[src/rtl/sm4_axis_s.sv]
// AXI4-Stream slave front end for the SM4 core: gathers a 9-beat frame
// (header, 128-bit key, 128-bit data) and flags frame start and completion.
module sm4_axis_s (
  input  logic         S_AXIS_ACLK,
  input  logic         S_AXIS_ARESETN,
  output logic         S_AXIS_TREADY,
  input  logic [31:0]  S_AXIS_TDATA,
  input  logic [3:0]   S_AXIS_TSTRB,
  input  logic         S_AXIS_TLAST,
  input  logic         S_AXIS_TVALID,
  output logic         isdec,
  output logic         start_input,
  output logic         end_input,
  output logic [127:0] datain,
  output logic [127:0] mkin
);

  // state   | meaning
  // ST_HDR  | waiting for the header beat (beat 0)
  // ST_KEY  | collecting master key words (beats 1..4)
  // ST_DATA | collecting data words (beats 5..8)
  typedef enum logic [1:0] {ST_HDR, ST_KEY, ST_DATA} state_t;

  state_t       state, state_next;
  logic [3:0]   beat_cnt, beat_cnt_next;
  logic [127:0] key_sh, data_sh;
  logic         isdec_next;
  logic         accept, abort;
  logic         start_d, end_d, key_shift, data_shift;

  // Strobes carry no information for this block.
  logic unused_tstrb;
  assign unused_tstrb = ^S_AXIS_TSTRB;

  assign S_AXIS_TREADY = ~S_AXIS_ARESETN;
  assign accept        = S_AXIS_TVALID & S_AXIS_TREADY;
  assign abort         = accept & S_AXIS_TLAST & (beat_cnt != 4'd8);

  always_ff @(posedge S_AXIS_ACLK or posedge S_AXIS_ARESETN) begin
    if (S_AXIS_ARESETN) begin
      state    <= ST_HDR;
      beat_cnt <= 4'd0;
    end else begin
      state    <= state_next;
      beat_cnt <= beat_cnt_next;
    end
  end

  always_comb begin
    state_next    = state;
    beat_cnt_next = beat_cnt;
    if (abort) begin
      state_next    = ST_HDR;
      beat_cnt_next = 4'd0;
    end else if (accept) begin
      beat_cnt_next = (beat_cnt == 4'd8) ? 4'd0 : beat_cnt + 4'd1;
      case (state)
        ST_HDR:  state_next = ST_KEY;
        ST_KEY:  if (beat_cnt == 4'd4) state_next = ST_DATA;
        ST_DATA: if (beat_cnt == 4'd8) state_next = ST_HDR;
        default: state_next = ST_HDR;
      endcase
    end
  end

  always_comb begin
    start_d    = 1'b0;
    end_d      = 1'b0;
    key_shift  = 1'b0;
    data_shift = 1'b0;
    if (accept && !abort) begin
      case (state)
        ST_HDR:  start_d = 1'b1;
        ST_KEY:  key_shift = 1'b1;
        ST_DATA: begin
          data_shift = 1'b1;
          end_d      = (beat_cnt == 4'd8);
        end
        default: ;
      endcase
    end
  end

  // The last data word goes straight to datain alongside the shadow copy.
  always_ff @(posedge S_AXIS_ACLK or posedge S_AXIS_ARESETN) begin
    if (S_AXIS_ARESETN) begin
      key_sh      <= '0;
      data_sh     <= '0;
      isdec_next  <= 1'b0;
      isdec       <= 1'b0;
      mkin        <= '0;
      datain      <= '0;
      start_input <= 1'b0;
      end_input   <= 1'b0;
    end else begin
      start_input <= start_d;
      end_input   <= end_d;
      if (start_d)    isdec_next <= S_AXIS_TDATA[0];
      if (key_shift)  key_sh     <= {key_sh[95:0], S_AXIS_TDATA};
      if (data_shift) data_sh    <= {data_sh[95:0], S_AXIS_TDATA};
      if (end_d) begin
        mkin   <= key_sh;
        datain <= {data_sh[95:0], S_AXIS_TDATA};
        isdec  <= isdec_next;
      end
    end
  end

endmodule

[config.mk]
export PLATFORM = ihp-sg13g2
export DESIGN_NAME = sm4_axis_s
export DESIGN_NICKNAME = d
export VERILOG_FILES = /design/src/rtl/sm4_axis_s.sv
export SDC_FILE = /design/constraint.sdc
export NUM_CORES = 1
export LEC_CHECK = 0
export BUFFER_PORTS_ARGS = -buffer_cell sg13g2_buf_2
export CAP_MARGIN = 10
export CORE_MARGIN = 25
export CORE_UTILIZATION = 60
export DETAILED_ROUTE_END_ITERATION = 10
export HOLD_SLACK_MARGIN = 0.08
export PLACE_DENSITY = 0.95
export SLEW_MARGIN = 10
export SYNTH_ARGS = -nofsm -noshare
export SYNTH_HDL_FRONTEND = slang
export SYNTH_SLANG_ARGS = --single-unit
[constraint.sdc]
create_clock -name S_AXIS_ACLK -period 26.9 [get_ports S_AXIS_ACLK]
set_clock_uncertainty 0.15 [all_clocks]
set_input_delay 0 -clock S_AXIS_ACLK [delete_from_list [all_inputs] [get_ports S_AXIS_ACLK]]
set_output_delay 0 -clock S_AXIS_ACLK [all_outputs]
set_load 0.01 [all_outputs]
---- Yosys cells after proc, flatten, opt, wreduce, memory -nomap -nowiden ----
Index checks and enable logic that the tools add are counted.
word-level totals
  bits in registers ....................... 490
  input port bits ......................... 40
  output and inout bits ................... 260
operators by class
  equality and inequality tests ........... 7
  add/subtract/negate cells ............... 1
  reduce and logical (&&, ||, !) cells .... 5
  bitwise logic cells ..................... 4
  muxes and demuxes ....................... 16
operators with widths
  kind                                                                    count
  4-bit 2-to-1 mux                                                        3
  1-bit 2-to-1 mux                                                        8
  2-bit 2-to-1 mux                                                        4
  3-bit inequality test (second input constant)                           2
  2-bit case mux with 3 select lines                                      1
  4-bit by 1-bit adder with 4-bit output (second input constant)          1
  4-bit by 3-bit equality test with 1-bit output (second input constant)  1
  4-bit equality test (second input constant)                             1
  4-bit inequality test (second input constant)                           1
  1-bit AND                                                               3
  3-bit AND reduction                                                     1
  2-bit by 1-bit equality test with 1-bit output (second input constant)  1
  2-bit equality test (second input constant)                             1
  2-bit zero test                                                         1
  2-bit nonzero test                                                      1
  1-bit logical AND                                                       1
  1-bit zero test                                                         1
  1-bit inverter                                                          1

---- Depth between registers and ports, before layout ----
Gate-level depths: netlist of run 1.
  word-level depth ........................ 7
  gate-level depth with buffers ........... 10
  gate-level depth less buffers ........... 4

---- Worst setup path before layout of run 1 ----
OpenSTA, ideal clock, no wires.
  path kind ............................... input to output
  start ................................... input port S_AXIS_ARESETN
  end ..................................... output port S_AXIS_TREADY
  data arrival time ....................... 6936 ps
  cell stages on the path ................. 1
  path slack .............................. 19814 ps
  buffers on the path ..................... 0
  path through ............................ inv_1
between the ends
  cells in the longest elaborated chain, start to end .. 1
RTL lines
  what            line  RTL
  from (decl)     5     input logic S_AXIS_ARESETN,
  1-bit inverter  35    assign S_AXIS_TREADY = ~S_AXIS_ARESETN;
  to (decl)       6     output logic S_AXIS_TREADY,
No other way between the ends.

---- Worst setup path in the final report of run 1 ----
  start ................................... register beat_cnt[1]
  end ..................................... register key_sh[15]
between the ends
  cells in the longest elaborated chain, start to end .. 5
RTL lines
  what                    line  RTL
  from (decl)             25    logic [3:0] beat_cnt, beat_cnt_next;
  from (signal assigned)  45    beat_cnt <= beat_cnt_next;
  4-bit inequality test   37    assign abort = accept & S_AXIS_TLAST & (beat_cnt != 4'd8);
  1-bit AND               37
  1-bit zero test         71    if (accept && !abort) begin
  1-bit logical AND       71
  1-bit 2-to-1 mux        71
  to (signal assigned)    99    if (key_shift) key_sh <= {key_sh[95:0], S_AXIS_TDATA};
  to (decl)               26    logic [127:0] key_sh, data_sh;
No other way between the ends.
A chain may end at the register's enable or synchronous reset.

==> flow_metrics.env, run 1 <==
export IMPL_dieArea_um2=83980
export IMPL_cts_tree="done"
export IMPL_nNetsFinal=1662
export IMPL_clk_pin_slew_ns=0.03
export IMPL_setup_viol=0
export IMPL_worstHoldStart="S_AXIS_TDATA[7]"
export IMPL_violations="max-fanout violations"
export IMPL_place_hpwl_um=48130
export IMPL_ff2ff_setup_slack_ns=23.96
export IMPL_core_area_um2=56930
export IMPL_ys_seq_area_frac=0.6957
export IMPL_wl_per_cell_um=43.53
export IMPL_crit_start="beat_cnt[1]$_DFFE_PP0P_"
export IMPL_drtAntennaViolNets=0
export IMPL_min_path_type="in -> reg"
export IMPL_critPathKind="reg -> reg"
export IMPL_first_global_vias=11717
export IMPL_startpoint_type="flop"
export IMPL_synth_area_leaders="dfrbpq_1 70%, mux2_1 25%, buf_16 2.4%"
export IMPL_crit_path_max_incr_delay_ns=0.49
export IMPL_grt_use_total=0.1063
export IMPL_io_pins=300
export IMPL_p_leak_nw=1373
export IMPL_synthDistinctLibCells=21
export IMPL_drive_gt1_frac=0.2323
export IMPL_num_vias=11192
export IMPL_htree_levels=4
export IMPL_yosys_area_top_type="dfrbpq_1"
export IMPL_grt_pass1_wl_um=101700
export IMPL_ys_ff_latch=490
export IMPL_design_area_um2=41860
export IMPL_max_cap_viol_count=0
export IMPL_place_area_um2=36920
export IMPL_rows=63
export IMPL_die_w_um=289.8
export IMPL_cts_buffers=79
export IMPL_grt_max_degree=17
export IMPL_wl_metal2_um=39920
export IMPL_critPathMostFrequentCell="buf_1"
export IMPL_rsz0062_at_grt="false"
export IMPL_max_slew_margin=0.8203
export IMPL_drt_wl_total_um=70650
export IMPL_area_growth_pct=21.31
export IMPL_fin_tns_setup_ns=0
export IMPL_vias_per_cell=6.896
export IMPL_power_density_nw_per_um2=48.99
export IMPL_insertion_delay_ns=0.39
export IMPL_drt_iter0_drc=796
export IMPL_endpoint="key_sh[15]$_DFFE_PP0P_"
export IMPL_syn_area_um2=34500
export IMPL_r2r_start="beat_cnt[1]$_DFFE_PP0P_"
export IMPL_worst_slack_ns=23.96
export IMPL_place_gp_congestion=0.5411
export IMPL_pre_cts_ws_ns=24.06
export IMPL_initial_core_util=0.6061
export IMPL_postCtsSetupRepairBufs=0
export IMPL_peakVddDrop_v=0.0005115
export IMPL_hold_viol_final=0
export IMPL_diodes=0
export IMPL_required_ns=27.02
export IMPL_synth_ff_type="dfrbpq_1"
export IMPL_clock_path_buffers=3
export IMPL_slew_violations=0
export IMPL_wl_metal4_um=3152
export IMPL_fmax_ghz=0.3406
export IMPL_hold_depth=3
export IMPL_clockRootBuffer="buf_8"
export IMPL_cp_cell_sequence="or2_1 -> o21ai_1 -> nand3_1 -> buf_1 -> buf_1 -> buf_1 -> buf_1 -> buf_1 -> buf_1 -> mux2_1"
export IMPL_tap_cells=0
export IMPL_fillers=1905
export IMPL_cp_end_kind="flop"
export IMPL_fin_crit_ns=2.936
export IMPL_chipHeight_um=289.8
export IMPL_drv_fanout=1
export IMPL_drcViolationCount=0
export IMPL_cp_data_arrival_time_ns=3.05
export IMPL_avgSynthCellArea_um2=32.13
export IMPL_ff2ff_path_depth=10
export IMPL_netlist_top_cells_count="490 x dfrbpq_1, 482 x mux2_1, 34 x buf_4"
export IMPL_dr_pass1_iters=5
export IMPL_grt_antenna_before_repair=0
export IMPL_status="complete, but fails checks"
export IMPL_portBuffers=295
export IMPL_synth_warnings=1
export IMPL_crit_fanout=8
export IMPL_synth_nets=1114
export IMPL_critPathSlowestCell="nand3_1"
export IMPL_synthesis_instances=1074
export IMPL_grt_overflow_total=0
export IMPL_worst_slew_pin_slew_ns=0.4507
export IMPL_top_layer="Metal5"
export IMPL_synth_top_area_frac=0.6957
export IMPL_timing_hold_ws_ns=0.1005
export IMPL_fin_crit_sh=0.1091
export IMPL_synth_most_common_cell="dfrbpq_1"
export IMPL_rr_endpoint="key_sh[15]$_DFFE_PP0P_"
export IMPL_wl_metal3_um=27550
export IMPL_cts_sinks=490
[how the worst min path moves through the flow]
| stage | end | slack [ns] |
|---|---|---|
| detailed placement | beat_cnt[1]$_DFFE_PP0P_ | 0.05 |
| floorplan | data_sh[0]$_DFFE_PP0P_ | -0.02 |
| finish | key_sh[7]$_DFFE_PP0P_ | 0.10 |
| CTS | datain[21]$_DFFE_PP0P_ | 0.08 |
| global route | data_sh[23]$_DFFE_PP0P_ | 0.09 |
| global placement | state[1]$_DFFE_PP0P_ | 0.04 |
[report_power, final]
part	switching, W	total [W]	internal [W]
registers	0.0000792	0.00126	0.00118
logic	0.0000443	0.000127	0.0000823
clock network	0.000220	0.000661	0.000440
total	0.000343	0.00205	0.00171
[worst max-delay path, delay by kind of cell, from the launching register on]
kind	cells	cell delay, ns
AOI/OAI and AO/OA	1	0.32
buffers and inverters	6	1.30
DFF	1	0.21
muxes	1	0.17
and+or+nand+nor	2	0.67
[metrics by stage]
| step | utilization | total power [W] | std cells |
|---|---|---|---|
| after global placement | 0.6485 | 0.001365 | 1465 |
| after CTS | 0.7347 | 0.002043 | 1621 |
| after floorplan | - | 0.001358 | 1074 |
| after global routing | 0.7353 | 0.002101 | 1623 |
| final | 0.7353 | 0.002051 | 1623 |
| after detailed placement | 0.6485 | 0.001380 | 1465 |
[state kept, by name (all words and copies together), names as in the netlist]
| register | count |
|---|---|
| key_sh | 128 |
| beat_cnt | 4 |
| isdec | 1 |
| mkin | 128 |
| start_input | 1 |
| end_input | 1 |
| isdec_next | 1 |
| data_sh | 96 |
| datain | 128 |
| state | 2 |
[routing by layer]
| metal | up-vias | global-route usage |
|---|---|---|
| Metal1 | 5350 | - |
| Metal5 | - | 0 |
| Metal4 | 5 | 0.008176 |
| Metal2 | 5550 | 0.2862 |
| Metal3 | 287 | 0.1463 |
[timing repair]
action                    in CTS  in global routing
hold buffers                  74                  2
hold endpoints to repair     127                  4
resized for setup              0                  0
[cell type report]
class	count	area, um^2	area share
flip-flops and latches	490	24000	0.5735
repair buffers	527	5049	0.1206
inverters	6	32.66	0.0007803
multi-input cells	518	9072	0.2167
clock buffers	82	3698	0.08834
[cell families (layout without fill, tap and decap cells)]
group           after synthesis  after routing  share of synthesized area
compound gates               12             12                   0.003312
buf+inv                      66            615                    0.04133
simple gates                 24             24                   0.006153
flops                       490            490                     0.6957
mux                         482            482                     0.2535
[layout by cell type (no fill, tap or decap), types with 5 or more instances in the layout]
master,netlist,final
dlygate4sd3_1,0,76
o21ai_1,8,8
nand3_1,5,5
buf_16,18,81
dfrbpq_1,490,490
mux2_1,482,482
buf_2,5,295
buf_1,2,156
nand2_1,6,6
inv_1,6,6
No activity file was read; power rests on OpenSTA's default activity.
==> inputs of run 2 (changes only) <==
--- a/config.mk
+++ b/config.mk
@@ -8,10 +8,10 @@
 export BUFFER_PORTS_ARGS = -buffer_cell sg13g2_buf_2
 export CAP_MARGIN = 10
 export CORE_MARGIN = 25
-export CORE_UTILIZATION = 60
+export CORE_UTILIZATION = 56
 export DETAILED_ROUTE_END_ITERATION = 10
 export HOLD_SLACK_MARGIN = 0.08
-export PLACE_DENSITY = 0.95
+export PLACE_DENSITY = 0.9
 export SLEW_MARGIN = 10
 export SYNTH_ARGS = -nofsm -noshare
 export SYNTH_HDL_FRONTEND = slang
==> constraint.sdc (replaced) <==
create_clock -name S_AXIS_ACLK -period 3.05 [get_ports S_AXIS_ACLK]
set_clock_uncertainty 0.15 [all_clocks]
set_input_delay 0 -clock S_AXIS_ACLK [delete_from_list [all_inputs] [get_ports S_AXIS_ACLK]]
set_output_delay 0 -clock S_AXIS_ACLK [all_outputs]
set_load 0.01 [all_outputs]
==> run 2 against run 1 <==
  * The flow still finishes with violations (max-fanout violations)
  * Flip-flop and latch count is the same
  * Routed wire length shrank 3.5%
  * Combinational power grew to 8.7 times the previous value
  * First-iteration DRC count shrank 9.8%
  * Die area grew 5.9%
  * Largest cell class unchanged
  * Utilization shrank 4.5 points
  * Largest power group unchanged
  * Critical path depth shrank 4
  * Sequential share of layout area shrank 0.24 points
  * Register-to-register slack lost 23 ns
  * Non-clock buffer count grew 21
==> flow_metrics.env, run 2 (synthesis gave the netlist of run 1 again) <==
export IMPL_critPathKind="reg -> reg"
export IMPL_wl_per_cell_um=41.47
export IMPL_status="complete, but fails checks"
export IMPL_grt_use_total=0.09787
export IMPL_clock_path_buffers=3
export IMPL_timing_hold_ws_ns=0.09717
export IMPL_cp_data_arrival_time_ns=2.20
export IMPL_drt_wl_total_um=68180
export IMPL_p_sw_frac=0.1650
export IMPL_drtAntennaViolNets=0
export IMPL_fin_tns_setup_ns=0
export IMPL_drt_iter0_drc=718
export IMPL_grt_pass1_wl_um=99120
export IMPL_io_pins=300
export IMPL_vias_per_cell=6.625
export IMPL_diodes=0
export IMPL_required_ns=3.16
export IMPL_clockRootBuffer="buf_8"
export IMPL_die_w_um=298.2
export IMPL_initial_core_util=0.5670
export IMPL_insertion_delay_ns=0.39
export IMPL_grt_overflow_total=0
export IMPL_area_growth_pct=21.82
export IMPL_final_common_cell="dfrbpq_1"
export IMPL_p_comb_frac=0.061
export IMPL_fin_crit_ns=2.089
export IMPL_cp_buffers_inverters=2
export IMPL_startpoint_type="flop"
export IMPL_chipHeight_um=298.2
export IMPL_place_area_um2=37090
export IMPL_hold_depth=3
export IMPL_p_int_w=0.01504
export IMPL_instances_no_fill=1644
export IMPL_drcViolationCount=0
export IMPL_cts_buffers=79
export IMPL_worst_slew_pin_slew_ns=0.5884
export IMPL_first_global_vias=11643
export IMPL_num_vias=10892
export IMPL_dieArea_um2=88930
export IMPL_drv_fanout=1
export IMPL_drive_gt1_frac=0.2354
export IMPL_violations="max-fanout violations"
export IMPL_power_density_nw_per_um2=428.7
export IMPL_cp_cell_sequence="or2_1 -> o21ai_1 -> nand3_1 -> buf_2 -> buf_1 -> mux2_1"
export IMPL_portBuffers=295
export IMPL_reg_top3="datain (128), key_sh (128), mkin (128)"
export IMPL_cp_top_family="simple AND/OR/NAND/NOR gates"
export IMPL_dp_cells=1486
export IMPL_hold_viol_final=0
export IMPL_power_frac_seq=0.616
export IMPL_htree_levels=4
export IMPL_fin_crit_sh=0.6851
export IMPL_grt_antenna_before_repair=0
export IMPL_place_hpwl_um=48430
export IMPL_max_slew_margin=0.7653
export IMPL_grt_max_degree=17
export IMPL_finish_utilization=0.6907
export IMPL_p_switching_w=0.002973
export IMPL_rsz0062_at_grt="false"
export IMPL_peakVddDrop_v=0.008077
export IMPL_ff2ff_path_depth=6
export IMPL_crit_path_max_incr_delay_ns=0.56
export IMPL_fmax_ghz=0.4786
export IMPL_dr_pass1_iters=4
export IMPL_nNetsFinal=1683
export IMPL_setup_viol=0
export IMPL_clock_power_share=0.322
export IMPL_min_path_type="in -> reg"
export IMPL_rows=65
export IMPL_max_cap_viol_count=0
export IMPL_critPathSlowestCell="nand3_1"
export IMPL_slew_violations=0
export IMPL_cp_end_kind="flop"
export IMPL_core_area_um2=60860
export IMPL_cts_resized_gates=0
export IMPL_clk_pin_slew_ns=0.02
export IMPL_path_depth=6
export IMPL_cts_tree="done"
export IMPL_cts_sinks=490
export IMPL_design_area_um2=42030
export IMPL_tap_cells=0
export IMPL_place_gp_congestion=0.5318
export IMPL_crit_fanout=8
export IMPL_final_cell_mix="490 x dfrbpq_1, 482 x mux2_1, 304 x buf_2, 168 x buf_1, 81 x buf_16"
export IMPL_p_leak_nw=1605
[run 2: cell types whose count changed in the layout (fill, tap and decap cells not counted)]
| cell | delta |
|---|---|
| buf_1 | +12 |
| buf_2 | +9 |
| inv_4 | +1 |
| inv_1 | -1 |
[run 2: routing by layer]
metal   GRT usage  share of wire  routed length (um)  up-vias
Metal3     0.1389           0.40               27290      224
Metal1          -              -                   -     5363
Metal5          0              0                   0        -
Metal4   0.003363          0.035                2359        0
Metal2     0.2625           0.57               38540     5305
[run 2: cell type report]
type	instances	area, um^2
sequential	490	24000
clock buffer	82	3698
multi-input combinational	518	9072
inverter	6	38.10
timing repair buffer	548	5218
fill	2205	18820
[run 2: through the flow]
stage | total power, W | setup WS, ns
2_1_floorplan | 0.01177 | 0.5799
3_3_place_gp | 0.01206 | 1.053
3_5_place_dp | 0.01216 | 0.9722
4_1_cts | 0.01799 | 0.9365
5_1_grt | 0.01848 | 0.7745
6_report | 0.01802 | 0.9606
[run 2: power groups by stage]
stage	clock [W]	combinational, W	sequential [W]
finish	0.00581	0.00110	0.0111
global route	0.00605	0.00119	0.0112
CTS	0.00580	0.00108	0.0111
detailed placement	0	0.00100	0.0112
global placement	0	0.000953	0.0111
floorplan	0	0.000859	0.0109
[run 2: path summary, 6_finish.rpt]
kind | startpoint | end | slack [ns]
hold / removal | S_AXIS_TDATA[23] | datain[23]$_DFFE_PP0P_ | 0.1
setup / recovery | beat_cnt[1]$_DFFE_PP0P_ | data_sh[95]$_DFFE_PP0P_ | 0.96
hold reg to reg | mkin[98]$_DFFE_PP0P_ | mkin[98]$_DFFE_PP0P_ | 0.16
min in group asynchronous | S_AXIS_ARESETN | key_sh[8]$_DFFE_PP0P_ | 0.26
max in group asynchronous | S_AXIS_ARESETN | datain[2]$_DFFE_PP0P_ | 1.63
setup reg to reg | beat_cnt[1]$_DFFE_PP0P_ | data_sh[95]$_DFFE_PP0P_ | 0.96
[run 2: worst reg2reg max path: stages (launching register included)]
cell and delay [ns]:
dfrbpq_1 0.22, or2_1 0.18, o21ai_1 0.24, nand3_1 0.56, buf_2 0.24, buf_1 0.19, mux2_1 0.18
[run 2: timing repair]
action                     in CTS  in global routing
hold endpoints to repair      141                  4
setup buffers                   0                  0
hold buffers                   73                  3
setup endpoints to repair       0                  0
==> inputs of run 3 (changes only) <==
--- a/config.mk
+++ b/config.mk
@@ -5,13 +5,14 @@
 export SDC_FILE = /design/constraint.sdc
 export NUM_CORES = 1
 export LEC_CHECK = 0
+export ABC_AREA = 1
 export BUFFER_PORTS_ARGS = -buffer_cell sg13g2_buf_2
 export CAP_MARGIN = 10
 export CORE_MARGIN = 25
-export CORE_UTILIZATION = 56
+export CORE_UTILIZATION = 51
 export DETAILED_ROUTE_END_ITERATION = 10
 export HOLD_SLACK_MARGIN = 0.08
-export PLACE_DENSITY = 0.9
+export PLACE_DENSITY = 0.86
 export SLEW_MARGIN = 10
 export SYNTH_ARGS = -nofsm -noshare
 export SYNTH_HDL_FRONTEND = slang
==> constraint.sdc (replaced) <==
create_clock -name S_AXIS_ACLK -period 1.8 [get_ports S_AXIS_ACLK]
set_clock_uncertainty 0.15 [all_clocks]
set_input_delay 0 -clock S_AXIS_ACLK [delete_from_list [all_inputs] [get_ports S_AXIS_ACLK]]
set_output_delay 0 -clock S_AXIS_ACLK [all_outputs]
set_load 0.01 [all_outputs]
==> run 3 against run 2 <==
  * Die area grew 15%
  * Largest cell class unchanged
  * Power increased by 73%
  * Count of clock-buffer cells in the layout is the same
  * Routed wire length increased by 31%
  * The flow still finishes with violations (max-fanout violations)
  * Worst hold slack worse by 0.0052 ns
==> flow_metrics.env, run 3 <==
export IMPL_status="complete, but fails checks"
export IMPL_violations="max-fanout violations"
export IMPL_wl_metal3_um=38210
export IMPL_tap_cells=0
export IMPL_fmax_ghz=0.5830
export IMPL_fin_crit_sh=0.9529
export IMPL_required_ns=1.92
export IMPL_critPathKind="reg -> reg"
export IMPL_synth_nets=2098
export IMPL_insertion_delay_ns=0.40
export IMPL_htree_levels=4
export IMPL_slew_violations=0
export IMPL_grt_antenna_before_repair=0
export IMPL_worst_slack_ns=0.08486
export IMPL_drive_gt1_frac=0.1548
export IMPL_drt_wl_total_um=89210
export IMPL_first_global_vias=17532
export IMPL_yosys_area_top_type="dfrbpq_1"
export IMPL_min_path_type="in -> reg"
export IMPL_clockRootBuffer="buf_8"
export IMPL_worst_slew_pin_slew_ns=0.2560
export IMPL_place_area_um2=40930
export IMPL_die_w_um=319.7
export IMPL_synth_top_area_frac=0.6472
export IMPL_reg_top3="datain (128), key_sh (128), mkin (128)"
export IMPL_core_area_um2=71120
export IMPL_diodes=0
export IMPL_max_slew_margin=0.8979
export IMPL_grt_pass1_wl_um=133500
export IMPL_setup_viol=0
export IMPL_io_pins=300
export IMPL_crit_fanout=8
export IMPL_peakVddDrop_v=0.01437
export IMPL_synth_area_leaders="dfrbpq_1 65%, nand2_1 13%, nand4_1 7.6%"
export IMPL_portBuffers=295
export IMPL_startpoint_type="flop"
export IMPL_netlist_top_cells_count="688 x nand2_1, 490 x dfrbpq_1, 258 x nand4_1"
export IMPL_grt_max_degree=17
export IMPL_synthXorXnorAreaFrac=0
export IMPL_vias_per_cell=6.520
export IMPL_clock_path_buffers=3
export IMPL_chipHeight_um=319.7
export IMPL_synth_warnings=1
export IMPL_synth_compound_area_frac=0.05626
export IMPL_cp_data_arrival_time_ns=1.83
export IMPL_rows=70
export IMPL_pre_cts_ws_ns=0.1158
export IMPL_cts_sinks=490
export IMPL_clk_pin_slew_ns=0.02
export IMPL_power_density_nw_per_um2=680.0
export IMPL_synth_comb_area_leader="simple AND/OR/NAND/NOR gates"
export IMPL_grt_overflow_total=0
export IMPL_drtAntennaViolNets=0
export IMPL_grt_use_total=0.1116
export IMPL_cts_tree="done"
export IMPL_drcViolationCount=0
export IMPL_wl_metal4_um=6070
export IMPL_final_cell_mix="688 x nand2_1, 490 x dfrbpq_1, 345 x buf_1, 318 x buf_2, 258 x nand4_1"
export IMPL_synth_simple_area_share=0.2285
export IMPL_area_growth_pct=23.49
export IMPL_place_gp_congestion=0.5670
export IMPL_hold_viol_final=0
export IMPL_syn_area_um2=37090
export IMPL_num_vias=17735
export IMPL_timing_hold_ws_ns=0.09193
export IMPL_fin_crit_ns=1.715
export IMPL_p_leak_nw=1968
export IMPL_synthesis_instances=2058
export IMPL_crit_path_max_incr_delay_ns=0.19
export IMPL_cp_cell_sequence="inv_2 -> nor2_1 -> nand2_2 -> a21oi_2 -> buf_2 -> buf_2 -> buf_2 -> buf_1 -> nand4_1 -> nand2_1"
export IMPL_place_hpwl_um=65200
export IMPL_synthDistinctLibCells=22
export IMPL_avgSynthCellArea_um2=18.02
export IMPL_final_common_cell="nand2_1"
export IMPL_synth_ff_type="dfrbpq_1"
export IMPL_critPathSlowestCell="dfrbpq_1"
export IMPL_critPathMostFrequentCell="buf_2"
export IMPL_wl_per_cell_um=32.80
export IMPL_drv_fanout=1
export IMPL_drt_iter0_drc=1456
export IMPL_nNetsFinal=2759
export IMPL_initial_core_util=0.5215
export IMPL_synthMuxAreaShare=0
export IMPL_dr_pass1_iters=5
export IMPL_fin_tns_setup_ns=0
export IMPL_synth_most_common_cell="nand2_1"
export IMPL_ys_seq_area_frac=0.6472
export IMPL_max_cap_viol_count=0
export IMPL_cp_end_kind="flop"
export IMPL_rsz0062_at_grt="false"
export IMPL_dieArea_um2=102200
export IMPL_ys_ff_latch=490
export IMPL_wl_metal2_um=44850
export IMPL_design_area_um2=45800
export IMPL_cts_buffers=79
run 3: critical path, delay by kind of cell, from the launching register on:
family / cells / cell delay (ns)
buf+inv: 5 / 0.65
flops: 1 / 0.19
simple gates: 4 / 0.48
compound gates: 1 / 0.13
run 3: kinds of logic (layout without fill, tap and decap cells):
kind of cell	Yosys count	count (layout)
and+or+nand+nor	1033	1033
AOI/OAI and AO/OA	229	229
buffers and inverters	306	968
DFF	490	490
run 3: path summary, 6_finish.rpt:
check | startpoint | end | slack (ns) | cells after the start
worst min-delay path | S_AXIS_TDATA[16] | key_sh[16]$_DFFE_PP0P_ | 0.09 | 4
max in group asynchronous | S_AXIS_ARESETN | key_sh[72]$_DFFE_PP0P_ | 0.23 | 8
min in group asynchronous | S_AXIS_ARESETN | key_sh[5]$_DFFE_PP0P_ | 0.25 | 4
worst max-delay path | beat_cnt[3]$_DFFE_PP0P_ | mkin[124]$_DFFE_PP0P_ | 0.08 | 10
worst min register to register | mkin[43]$_DFFE_PP0P_ | mkin[43]$_DFFE_PP0P_ | 0.13 | 2
worst max register to register | beat_cnt[3]$_DFFE_PP0P_ | mkin[124]$_DFFE_PP0P_ | 0.08 | 10
run 3: through the flow:
step / power (W) / util / instances
2_1_floorplan: 0.02002 / - / 2058
3_3_place_gp: 0.02087 / 0.5755 / 2565
3_5_place_dp: 0.02114 / 0.5755 / 2565
4_1_cts: 0.03106 / 0.6436 / 2717
5_1_grt: 0.03201 / 0.6440 / 2720
6_report: 0.03114 / 0.6440 / 2720
run 3: metal layers:
layer   global-route usage  part of all wire  vias up
Metal3              0.1701              0.43      764
Metal5                   0           0.00084        -
Metal4             0.01371             0.068        8
Metal1                   -                 -     8540
Metal2              0.2742              0.50     8423
run 3: final cells by class:
| type | count | area, um^2 |
|---|---|---|
| Multi-Input combinational cell | 1262 | 10570 |
| Clock buffer | 82 | 3698 |
| Fill cell | 3144 | 25320 |
| Inverter | 141 | 800.2 |
| Timing Repair Buffer | 745 | 6733 |
| Sequential cell | 490 | 24000 |
run 3: timing repair:
item / 4_1_cts / 5_1_grt
hold buffers: 70 / 0
setup buffers: 0 / 3
gates resized for setup: 0 / 2
hold endpoints to repair: 161 / 0
setup endpoints to repair: 0 / 40
run 3: power breakdown:
group	switching, W	total [W]	internal (W)
clock network	0.00329	0.00987	0.00658
registers	0.00108	0.0188	0.0177
logic	0.00159	0.00251	0.000914
total	0.00596	0.0311	0.0252
